--- src/rtl/pipelined_barrel_shifter.sv ---
// Pipelined log-shifter: levels WIDTH/2..1, optional register after each level, one output register.
// Define SHIFTER_FLAGS_EN to add registered out_zero/out_carry flags.
module pipelined_barrel_shifter #(
    parameter int                 WIDTH    = 32,
    parameter int                 SHAMT_W  = $clog2(WIDTH),
    parameter logic [SHAMT_W-1:0] REG_MASK = SHAMT_W'(5'b00100),
    parameter int                 TAG_W    = 5
) (
    input  logic               clock,
    input  logic               reset_n,
    input  logic               flush,
    input  logic               in_valid,
    output logic               in_ready,
    input  logic [WIDTH-1:0]   in_data,
    input  logic [SHAMT_W-1:0] in_shamt,
    input  logic [2:0]         in_op,
    input  logic [TAG_W-1:0]   in_tag,
    output logic               out_valid,
    input  logic               out_ready,
    output logic [WIDTH-1:0]   out_data,
    output logic [TAG_W-1:0]   out_tag,
    output logic               out_illegal
`ifdef SHIFTER_FLAGS_EN
    ,
    output logic               out_zero,
    output logic               out_carry
`endif
);

    typedef struct packed {
        logic               vld;
        logic               ill;
        logic               msb;
`ifdef SHIFTER_FLAGS_EN
        logic               cy;
`endif
        logic [2:0]         op;
        logic [TAG_W-1:0]   tag;
        logic [SHAMT_W-1:0] shamt;
        logic [WIDTH-1:0]   data;
    } stage_t;

    logic               ready_q;
    logic               advance;
    logic               out_valid_q;
    logic [WIDTH-1:0]   out_data_q;
    logic [TAG_W-1:0]   out_tag_q;
    logic               out_ill_q;
    stage_t             in_st;
    stage_t             fin;

    assign advance  = !out_valid_q || out_ready;
    assign in_ready = ready_q && advance;

`ifdef SHIFTER_FLAGS_EN
    logic [SHAMT_W-1:0] cy_l_idx, cy_r_idx;
    assign cy_l_idx = SHAMT_W'(0) - in_shamt;
    assign cy_r_idx = in_shamt - 1'b1;
`endif

    always_comb begin
        in_st       = '0;
        in_st.vld   = in_valid && in_ready;
        in_st.ill   = in_op > 3'd4;
        in_st.msb   = in_data[WIDTH-1];
        in_st.op    = in_op;
        in_st.tag   = in_tag;
        in_st.shamt = in_shamt;
        in_st.data  = in_data;
`ifdef SHIFTER_FLAGS_EN
        // last bit shifted out, captured up front while the operand is intact
        in_st.cy    = (in_op == 3'b000) ? in_data[cy_l_idx] : in_data[cy_r_idx];
`endif
    end

    for (genvar i = 0; i < SHAMT_W; i++) begin : g_lvl
        localparam int SH = 1 << i;
        stage_t prev, st_d, st_o;

        if (i == SHAMT_W - 1) begin : g_src
            assign prev = in_st;
        end else begin : g_chain
            assign prev = g_lvl[i+1].st_o;
        end

        always_comb begin
            st_d = prev;
            if (prev.shamt[i]) begin
                case (prev.op)
                    3'b000:  st_d.data = {prev.data[WIDTH-1-SH:0], {SH{1'b0}}};
                    3'b001:  st_d.data = {{SH{1'b0}}, prev.data[WIDTH-1:SH]};
                    3'b010:  st_d.data = {{SH{prev.msb}}, prev.data[WIDTH-1:SH]};
                    3'b011:  st_d.data = {prev.data[WIDTH-1-SH:0], prev.data[WIDTH-1:WIDTH-SH]};
                    3'b100:  st_d.data = {prev.data[SH-1:0], prev.data[WIDTH-1:SH]};
                    default: st_d.data = prev.data;
                endcase
            end
        end

        if (REG_MASK[i]) begin : g_reg
            stage_t st_q;
            always_ff @(posedge clock or negedge reset_n) begin
                if (!reset_n)     st_q     <= '0;
                else if (flush)   st_q.vld <= 1'b0;
                else if (advance) st_q     <= st_d;
            end
            assign st_o = st_q;
        end else begin : g_comb
            assign st_o = st_d;
        end
    end

    assign fin = g_lvl[0].st_o;

`ifdef SHIFTER_FLAGS_EN
    logic out_zero_q, out_carry_q, carry_d;
    always_comb begin
        carry_d = 1'b0;
        if (fin.shamt != '0 && !fin.ill) begin
            case (fin.op)
                3'b011:  carry_d = fin.data[0];
                3'b100:  carry_d = fin.data[WIDTH-1];
                default: carry_d = fin.cy;
            endcase
        end
    end
    assign out_zero  = out_zero_q;
    assign out_carry = out_carry_q;
`endif

    always_ff @(posedge clock or negedge reset_n) begin
        if (!reset_n) begin
            ready_q     <= 1'b0;
            out_valid_q <= 1'b0;
            out_data_q  <= '0;
            out_tag_q   <= '0;
            out_ill_q   <= 1'b0;
`ifdef SHIFTER_FLAGS_EN
            out_zero_q  <= 1'b0;
            out_carry_q <= 1'b0;
`endif
        end else begin
            ready_q <= 1'b1;
            if (flush) begin
                out_valid_q <= 1'b0;
            end else if (advance) begin
                out_valid_q <= fin.vld;
                out_data_q  <= fin.data;
                out_tag_q   <= fin.tag;
                out_ill_q   <= fin.ill;
`ifdef SHIFTER_FLAGS_EN
                out_zero_q  <= (fin.data == '0);
                out_carry_q <= carry_d;
`endif
            end
        end
    end

    logic unused_ok;
    assign unused_ok = ^{fin.msb, fin.op, fin.shamt};

    assign out_valid   = out_valid_q;
    assign out_data    = out_data_q;
    assign out_tag     = out_tag_q;
    assign out_illegal = out_ill_q;

endmodule
--- config.mk ---
export PLATFORM = asap7
export DESIGN_NAME = pipelined_barrel_shifter
export DESIGN_NICKNAME = d
export VERILOG_FILES = /design/src/rtl/pipelined_barrel_shifter.sv
export SDC_FILE = /design/constraint.sdc
export NUM_CORES = 1
export LEC_CHECK = 0
export BUFFER_PORTS_ARGS = -buffer_cell BUFx3_ASAP7_75t_R
export CORE_UTILIZATION = 25
export CORNER = BC
export CTS_CLUSTER_DIAMETER = 5
export DETAILED_ROUTE_END_ITERATION = 10
export SYNTH_ARGS = -nofsm -noshare
export SYNTH_HDL_FRONTEND = slang
export SYNTH_SLANG_ARGS = --single-unit
--- constraint.sdc ---
# times in ps, capacitances in fF
create_clock -name clock -period 220 [get_ports clock]
set_input_delay 11 -clock clock [delete_from_list [all_inputs] [get_ports clock]]
set_output_delay 11 -clock clock [all_outputs]
set_load 5 [all_outputs]
==> results by group, run 1 <==
Outcome
  • Status: finished with violations
  • Failing checks: negative setup slack

Synth
  • Share of Yosys cell area claimed by the top area cell type: 25.0%
  • Synth Cell Area: 129 µm²
  • Number of distinct library cells after synthesis: 41
  • Avg Inst Size Synth: 0.123 µm²
  • Cell taking the most area after synthesis: DFFASRHQNx1
  • Seq/Total Area, Yosys: 25.0%
  • Synth area leaders: DFFASRHQNx1 25%, AO21x1 10%, OA21x2 7.7%
  • Yosys warns: 1
  • Synthesis-stage register bit count: 85
  • Mapped Cells: 1048

Routing
  • Initial DRC Count: 337
  • Drt wl/cell: 2.51 µm
  • Via count: 11.4k
  • Pre-Repair DR Iteration Count: 4
  • Antenna-violating nets left: 0
  • Post-Route WL: 3.65 mm
  • # DRC: 0
  • Drt via density: 7.86

STA
  • Minimum clock period: 230 ps
  • Total negative slack: -138 ps
  • Final hold vios: 0
  • Fin crit share: 105%
  • Peak Freq: 4.34 GHz
  • Max-slew violations: 0
  • Max-slew headroom: 72.3%
  • RSZ-0062 raised after global routing: true
  • Worst-margin pin slew: 88.6 ps
  • Worst setup margin: -10.2 ps
  • Hold slack final: 3.20 ps
  • # setup viols final: 26
  • Final Skew: 2.86 ps

CTS
  • CTS tree: done
  • Clk root buf: BUFx8
  • CTS H-Tree Depth: 3
  • Worst-skew pair later-pin latency: 43 ps
  • CTS Buf Count: 9
  • Reg clk slew, reported paths: 14 ps
  • CTS Sinks: 85
  • CTS max path bufs: 2

Floorplan
  • Core Box Area: 507 µm²
  • # rows: 83
  • Die W: 24.7 µm
  • Total die area: 610 µm²
  • Starting density of the core: 25.4%
  • I/O Pins: 90
  • Die height: 24.7 µm

Cells and area
  • Reg area: 32.2 µm²
  • Final core utilization: 30.7%
  • # diodes: 0
  • Final #Nets: 1333
  • Layout cell share with drive strength beyond 1: 45.2%
  • Most frequent cells in the layout: 187 x BUFx3, 146 x AO21x1, 97 x OA21x2
  • Area of the multi-input gates: 84.0 µm²
  • Most common cell after layout, fill and taps aside: BUFx3
  • Layout area overhead: 21.0%
  • Filler Cell Count: 2321

Power
  • Worst VDD drop: 5.47 mV
  • Overall power: 2.82 mW
  • P per Cell Area: 18100 nW/µm²
  • LEAKAGE: 85.3 nW

Worst setup path
  • CP required: 249 ps
  • Worst EP arrival: 260 ps
  • Startpoint Class: register
  • Critical-path maximum fanout: 30
  • R2R Setup Slk: -10 ps
  • CP Class: register to register
  • Worst setup EP type: register

Global routing
  • Remaining global-route overflow: 0
  • Pin count of the biggest net entering global routing: 42
  • All-Layer GR Usage: 6.98%
  • Vias in the first global route: 9921
  • First-pass GRT wire length: 5.54 mm

Placement
  • Final GP Congestion: 0.576
  • IO buf count: 89
  • Post-detail-place hpwl: 2.83 mm

Worst hold path
  • Hold WC Path Type: input pin to register

Flow run
  • MaxCap Viol Count: 0
[routing by layer]
| layer | wire length, µm | vias up | GRT usage, % | part of all wire, % |
|---|---|---|---|---|
| M6 | 0 | 0 | 0 | 0 |
| M7 | 0 | - | 0 | 0 |
| M3 | 1700 | 711 | 13.2 | 47 |
| M4 | 339 | 65 | 1.50 | 9.3 |
| M1 | - | 4278 | - | - |
| M5 | 63 | 0 | 1.19 | 1.7 |
| M2 | 1550 | 6378 | 18.1 | 42 |
[area by class of cell]
cell class | count | share of cell area, %
timing repair buffer | 259 | 16.4
clock buffer | 12 | 1.32
tie | 86 | 2.41
clock inverter | 4 | 0.234
tap | 166 | 3.11
inverter | 69 | 1.96
sequential | 85 | 20.7
multi-input combinational | 773 | 53.9
[power breakdown]
group	leakage, nW	internal, mW	total (mW)	switching [mW]
sequential	10.1	0.658	0.781	0.123
clock	2.07	0.254	0.476	0.222
combinational	73.1	0.775	1.56	0.788
[Yosys cell counts (all sizes together)]
| cell | count |
|---|---|
| AND2 | 58 |
| OA222 | 5 |
| XNOR2 | 1 |
| OR4 | 7 |
| AO222 | 1 |
| OR3 | 64 |
| AOI211 | 28 |
| AO33 | 4 |
| AO21 | 148 |
| OA31 | 2 |
| INV | 69 |
| OAI22 | 31 |
| AO22 | 8 |
| OA21 | 97 |
| OAI21 | 12 |
| AO32 | 21 |
| AO211 | 1 |
| OA22 | 8 |
| OR2 | 26 |
| AND4 | 2 |
| TIEHI | 1 |
| MAJ | 3 |
| NOR2 | 27 |
| BUF | 120 |
| AO221 | 30 |
| XOR2 | 1 |
| AO31 | 9 |
| AOI221 | 5 |
| NAND2 | 48 |
| AND3 | 22 |
| OA211 | 81 |
| AOI22 | 6 |
| AOI21 | 17 |
| DFFASRHQN | 85 |
[registers in the layout, summed over array words and instances (netlist names)]
signal,cells
ready_q,1
out_tag,5
out_valid,1
g_lvl.prev,32
fin,13
out_data,32
out_illegal,1
[worst max-delay path: stages, from the launching register on]
cell and delay (ps):
DFFASRHQNx1 45, BUFx3 19, AOI21x1 17, NOR2x1 17, BUFx10 24, OA21x2 21
OR3x1 21, OA211x2 30, OAI22x1 11
[through the flow]
| step | instances | area, µm² | worst slack [ps] |
|---|---|---|---|
| 6_report | 1454 | 156 | -10.2 |
| 5_1_grt | 1454 | 156 | -13.9 |
| 3_3_place_gp | 1403 | 150 | -4.39 |
| 2_1_floorplan | 1133 | 133 | -8.52 |
| 4_1_cts | 1449 | 155 | -5.33 |
| 3_5_place_dp | 1403 | 150 | -6.55 |
[path summary, 6_finish.rpt]
| check | cells past startpoint | to | startpoint |
|---|---|---|---|
| setup / recovery | 8 | out_data[24] | fin[42] |
| hold / removal | 4 | fin[41] | in_tag[4] |
| setup reg to reg | 8 | out_data[24] | fin[42] |
| hold reg to reg | 1 | out_data[11] | out_data[11] |
| max in group asynchronous | 5 | g_lvl[1].prev[0] | reset_n |
| min in group asynchronous | 4 | out_data[27] | reset_n |
[logic make-up after synthesis]
family / share of synthesized area, %
compound gates: 46.9
buf+inv: 9.85
flops: 25.0
fa+ha+maj: 0.306
simple gates: 17.6
xor+xnor: 0.249
other cells: 0.0340
[timing repair]
action                     in CTS  in global routing
resized for setup               4                  8
hold buffers                   21                  3
setup buffers                   9                  2
setup endpoints to repair      30                 32
hold endpoints to repair       48                  3
pin swaps                       1                  3
(Power assumes the default switching activity.)
==> run 2, diff against run 1 <==
PLACE_DENSITY_LB_ADDON = 0.2   (was unset)
==> results by group, run 2 (synthesized netlist as in run 1, its figures left out) <==
STA
  • RSZ-0062 raised after global routing: true
  • Final Skew: 3.03 ps (+0.166 ps)
  • Final hold vios: 0 (unchanged)
  • Worst setup margin: -11.2 ps (-1.05 ps)
  • Minimum clock period: 231 ps (+1.05 ps)
  • Max-slew violations: 0 (unchanged)
  • Worst-margin pin slew: 88.7 ps (+0.0948 ps)
  • Peak Freq: 4.32 GHz (-0.46%)
  • # setup viols final: 31 (+19%)
  • Max-slew headroom: 72.3% (about the same)
  • Fin crit share: 105% (+0.48 points)
  • Total negative slack: -227 ps (-88.5 ps)

Floorplan
  • Starting density of the core: 25.4% (unchanged)
  • Die W: 24.7 µm (unchanged)
  • I/O Pins: 90 (unchanged)
  • Total die area: 610 µm² (unchanged)
  • Core Box Area: 507 µm² (unchanged)
  • # rows: 83 (unchanged)
  • Die height: 24.7 µm (unchanged)

Routing
  • Wire length on M2: 1.80 mm (+16%)
  • Pre-Repair DR Iteration Count: 6 (+2)
  • Drt wl/cell: 2.68 µm (+6.9%)
  • M4 wire length: 225 µm (-34%)
  • Drt via density: 7.82 (-0.59%)
  • Antenna-violating nets left: 0 (unchanged)
  • DR WL M3: 1.84 mm (+8.2%)
  • Initial DRC Count: 322 (-4.5%)
  • Post-Route WL: 3.92 mm (+7.6%)
  • # DRC: 0 (unchanged)
  • Via count: 11.4k (+0.026%)

Power
  • Worst VDD drop: 4.34 mV (-21%)
  • Overall power: 2.80 mW (-0.67%)
  • LEAKAGE: 84.8 nW (-0.49%)
  • P per Cell Area: 18000 nW/µm² (-0.59%)

Worst setup path
  • CP Class: register to register
  • Critical-path maximum fanout: 17 (-43%)
  • Worst EP arrival: 259 ps (about the same)
  • Worst setup EP type: register
  • Startpoint Class: register
  • CP required: 248 ps (about the same)

CTS
  • CTS H-Tree Depth: 3 (unchanged)
  • Worst-skew pair later-pin latency: 43 ps (about the same)
  • Clk root buf: BUFx8
  • Reg clk slew, reported paths: 14 ps (about the same)
  • CTS max path bufs: 2 (unchanged)
  • CTS Sinks: 85 (unchanged)
  • CTS tree: done
  • CTS Buf Count: 9 (unchanged)

Placement
  • IO buf count: 89 (unchanged)
  • Pre-CTS setup slack: -8.21 ps (-1.66 ps)
  • Post-detail-place hpwl: 3.05 mm (+8.0%)
  • Final GP Congestion: 0.554 (-3.8%)
  • Placed cell areas: 151 µm² (+0.68%)

Worst hold path
  • Hold WC Path Type: input pin to register

Cells and area
  • Most common cell after layout, fill and taps aside: BUFx3
  • Final #Nets: 1342 (+0.68%)
  • Layout area overhead: 20.9% (about the same)
  • Final core utilization: 30.7% (about the same)
  • Most frequent cells in the layout: 194 x BUFx3, 146 x AO21x1, 97 x OA21x2
  • Cell area after layout: 156 µm² (about the same)
  • # diodes: 0 (unchanged)
  • Layout cell share with drive strength beyond 1: 45.5% (+0.30 points)

Global routing
  • First-pass GRT wire length: 5.88 mm (+6.1%)
  • All-Layer GR Usage: 7.61% (+0.63 points)
  • Remaining global-route overflow: 0 (unchanged)
  • Vias in the first global route: 9951 (+0.30%)
  • Pin count of the biggest net entering global routing: 43 (+2.4%)

Flow run
  • MaxCap Viol Count: 0 (unchanged)

Outcome
  • Failing checks: negative setup slack
  • Status: finished with violations
-- run 2: what timing repair did --
item / in CTS / in global routing
setup buffers: 2 / 0
setup endpoints to repair: 32 / 32
hold buffers: 27 / 1
hold endpoints to repair: 46 / 1
gates resized for setup: 2 / 2
pin swaps: 3 / 1
gates cloned: 1 / 0
-- run 2: per-layer routing --
metal / global-route usage [%] / up-vias / share of wire (%)
M1: - / 4296 / -
M2: 19.7 / 6550 / 46
M3: 14.6 / 536 / 47
M4: 1.27 / 53 / 5.7
M5: 1.43 / 0 / 1.5
M6: 0 / 0 / 0
M7: 0 / - / 0
-- run 2: area by class of cell --
type	instances	area [µm²]
inverters	69	3.05
tie cells	86	3.76
clock buffers	11	1.82
flip-flops and latches	85	32.2
well taps	166	4.84
clock inverters	5	0.423
fillers	2457	351
multi-input cells	773	83.9
repair buffers	268	25.7
-- run 2: worst max-delay path, stage by stage (launching register included) --
cell         delay, ps
DFFASRHQNx1         48
BUFx3               18
AOI21x1             13
OR2x2               29
BUFx6f              22
AND2x2              21
OR3x1               20
OA211x2             28
OAI22x1             11
-- run 2: stage by stage --
stage | std cells | hold WS, ps
5_1_grt | 1463 | 1.71
6_report | 1463 | 3.73
3_5_place_dp | 1416 | 21.1
4_1_cts | 1462 | 0.187
2_1_floorplan | 1133 | -5.90
3_3_place_gp | 1416 | 21.3
-- run 2: path summary, 6_finish.rpt --
| kind | from | endpoint | slack [ps] | cells after the start |
|---|---|---|---|---|
| hold / removal | in_shamt[0] | fin[32] | 4 | 4 |
| min in group asynchronous | reset_n | fin[43] | 9 | 4 |
| hold reg to reg | out_data[2] | out_data[2] | 39 | 1 |
| setup reg to reg | fin[42] | out_data[17] | -11 | 8 |
| max in group asynchronous | reset_n | fin[33] | 158 | 5 |
| setup / recovery | fin[42] | out_data[17] | -11 | 8 |
-- run 2: power by group --
part / internal [mW] / leakage, nW / switching, mW
Combinational: 0.774 / 72.9 / 0.794
Sequential: 0.658 / 10.1 / 0.122
Clock: 0.225 / 1.88 / 0.228
==> run 3, diff against run 2 <==
CORE_ASPECT_RATIO = 1.1   (was unset)
SKIP_LAST_GASP = 1   (was unset)
==> results by group, run 3 (synthesized netlist as in run 1, its figures left out) <==
Floorplan
  • I/O Pins: 90 (unchanged)
  • Die height: 25.8 µm (+4.5%)
  • Core Box Area: 507 µm² (about the same)
  • Total die area: 610 µm² (about the same)
  • Starting density of the core: 25.4% (about the same)
  • Die W: 23.6 µm (-4.3%)
  • # rows: 87 (+4.8%)

STA
  • Minimum clock period: 228 ps (-3.41 ps)
  • Max-slew headroom: 73.1% (+0.80 points)
  • Max-slew violations: 0 (unchanged)
  • Peak Freq: 4.39 GHz (+1.5%)
  • # setup viols final: 32 (+3.2%)
  • Fin crit share: 104% (-1.6 points)
  • Worst-margin pin slew: 86.2 ps (-2.56 ps)
  • Final hold vios: 0 (unchanged)
  • Worst setup margin: -7.83 ps (+3.41 ps)
  • RSZ-0062 raised after global routing: true
  • Final Skew: 3.75 ps (+0.722 ps)
  • Hold slack final: 3.35 ps (-0.379 ps)

Worst setup path
  • R2R Setup Slk: -8 ps (+3 ps)
  • Worst setup EP type: register
  • Worst path cell trace: XNOR2x2 > NAND2x2 > BUFx6f > NAND2x2 > BUFx6f > OAI22x1 > OR3x1 > OA211x2 > AO21x1
  • Slowest CP cell: DFFASRHQNx1
  • Startpoint Class: register
  • Worst EP arrival: 266 ps (+7 ps)
  • Crit path largest cell delay: 50 ps (+2 ps)
  • Worst reg2reg path depth: 9 (+1)
  • Critical-path maximum fanout: 16 (-1)
  • CP required: 258 ps (+10 ps)
  • CP Class: register to register

Cells and area
  • Area of the multi-input gates: 84.1 µm² (+0.21%)
  • Final Non-Filler Cells: 1487 (+1.6%)
  • Layout cell share with drive strength beyond 1: 46.2% (+0.66 points)
  • # diodes: 0 (unchanged)
  • Most frequent cells in the layout: 211 x BUFx3, 146 x AO21x1, 97 x OA21x2
  • Reg area: 32.2 µm² (unchanged)
  • Most common cell after layout, fill and taps aside: BUFx3
  • Layout area overhead: 23.0%
  • Final #Nets: 1358 (+1.2%)
  • Filler Cell Count: 2411 (-1.9%)

Global routing
  • All-Layer GR Usage: 7.48% (-0.13 points)
  • First-pass GRT wire length: 5.84 mm (-0.68%)
  • Vias in the first global route: 10.1k (+1.1%)
  • Pin count of the biggest net entering global routing: 36 (-16%)
  • Remaining global-route overflow: 0 (unchanged)

Placement
  • Final GP Congestion: 0.567 (+2.3%)
  • Post-detail-place hpwl: 3.02 mm (-1.2%)
  • Dpl cells: 1436 (+1.4%)
  • IO buf count: 89 (unchanged)
  • Pre-CTS setup slack: -9.56 ps (-1.34 ps)

Routing
  • Pre-Repair DR Iteration Count: 4 (-2)
  • Drt wl/cell: 2.61 µm (-2.7%)
  • # DRC: 0 (unchanged)
  • Via count: 11.4k (-0.18%)
  • Antenna-violating nets left: 0 (unchanged)
  • Drt via density: 7.68 (-1.8%)
  • Post-Route WL: 3.88 mm (-1.1%)
  • Initial DRC Count: 302 (-6.2%)

CTS
  • CTS max path bufs: 2 (unchanged)
  • CTS Buf Count: 9 (unchanged)
  • CTS H-Tree Depth: 3 (unchanged)
  • Reg clk slew, reported paths: 16 ps (+2 ps)
  • CTS tree: done
  • Worst-skew pair later-pin latency: 44 ps (about the same)
  • Clk root buf: BUFx8
  • CTS Sinks: 85 (unchanged)

Power
  • Worst VDD drop: 7.28 mV (+68%)
  • LEAKAGE: 87.3 nW (+2.9%)
  • P per Cell Area: 18100 nW/µm² (+0.88%)

Flow run
  • MaxCap Viol Count: 0 (unchanged)

Worst hold path
  • Worst hold stages: 4 (unchanged)
  • Hold WC Path Type: input pin to register

Outcome
  • Failing checks: negative setup slack
  • Status: finished with violations
==> run 3: cell types whose count changed in the layout (fill, tap and decap cells not counted), sizes merged <==
cell / previous run / this run
CKINVDC: 0 / 1
INV: 74 / 73
BUF: 279 / 295
==> run 3: critical path, delay by kind of cell (launching register included) <==
kind,cells,cell delay [ps]
buf+inv,2,40
xor+xnor,1,29
flops,1,50
compound gates,3,53
simple gates,3,47
==> run 3: power breakdown <==
group	switching [mW]	internal, mW	total (mW)
Clock	0.234	0.263	0.497
Combinational	0.797	0.798	1.60
Sequential	0.123	0.658	0.781
Total	1.16	1.72	2.87
==> run 3: layout make-up <==
type / count / area share (%)
Multi-Input combinational cell: 773 / 53.1
Sequential cell: 85 / 20.3
Timing Repair Buffer: 284 / 17.4
Tap cell: 174 / 3.20
Tie cell: 86 / 2.38
Inverter: 69 / 1.92
Clock buffer: 11 / 1.29
Clock inverter: 5 / 0.442
==> run 3: layer usage <==
layer,GRT usage (%),part of all wire (%),vias up,routed length (µm)
M3,14.6,48,493,1870
M1,-,-,4328,-
M5,1.29,1.3,0,51
M4,1.41,6.3,46,244
M2,19.0,44,6547,1720
M7,0,0,-,0
M6,0,0,0,0
==> run 3: final timing paths <==
check / start / end
worst min register to register: out_data[5] / out_data[5]
worst min-delay path: in_shamt[0] / fin[32]
min in group asynchronous: reset_n / out_data[3]
worst max register to register: fin[43] / out_data[8]
worst max-delay path: fin[43] / out_data[8]
max in group asynchronous: reset_n / g_lvl[1].prev[21]
==> run 3: per-stage QoR <==
step / power, mW / cell area (µm²) / setup TNS [ps] / util [%]
2_1_floorplan: 1.93 / 133 / -159 / -
3_3_place_gp: 2.34 / 152 / -118 / 30.0
3_5_place_dp: 2.34 / 152 / -194 / 30.0
4_1_cts: 2.87 / 158 / -89.7 / 31.0
5_1_grt: 2.98 / 158 / -321 / 31.2
6_report: 2.87 / 158 / -168 / 31.2
==> run 3: what timing repair did <==
item                                    4_1_cts  5_1_grt
endpoints found under the hold margin        36        1
endpoints found under the setup margin       32       32
hold buffers                                 26        1
gates cloned                                  1        1
pin swaps                                     2       15
setup buffers                                 3        3
gates resized for setup                       9       10
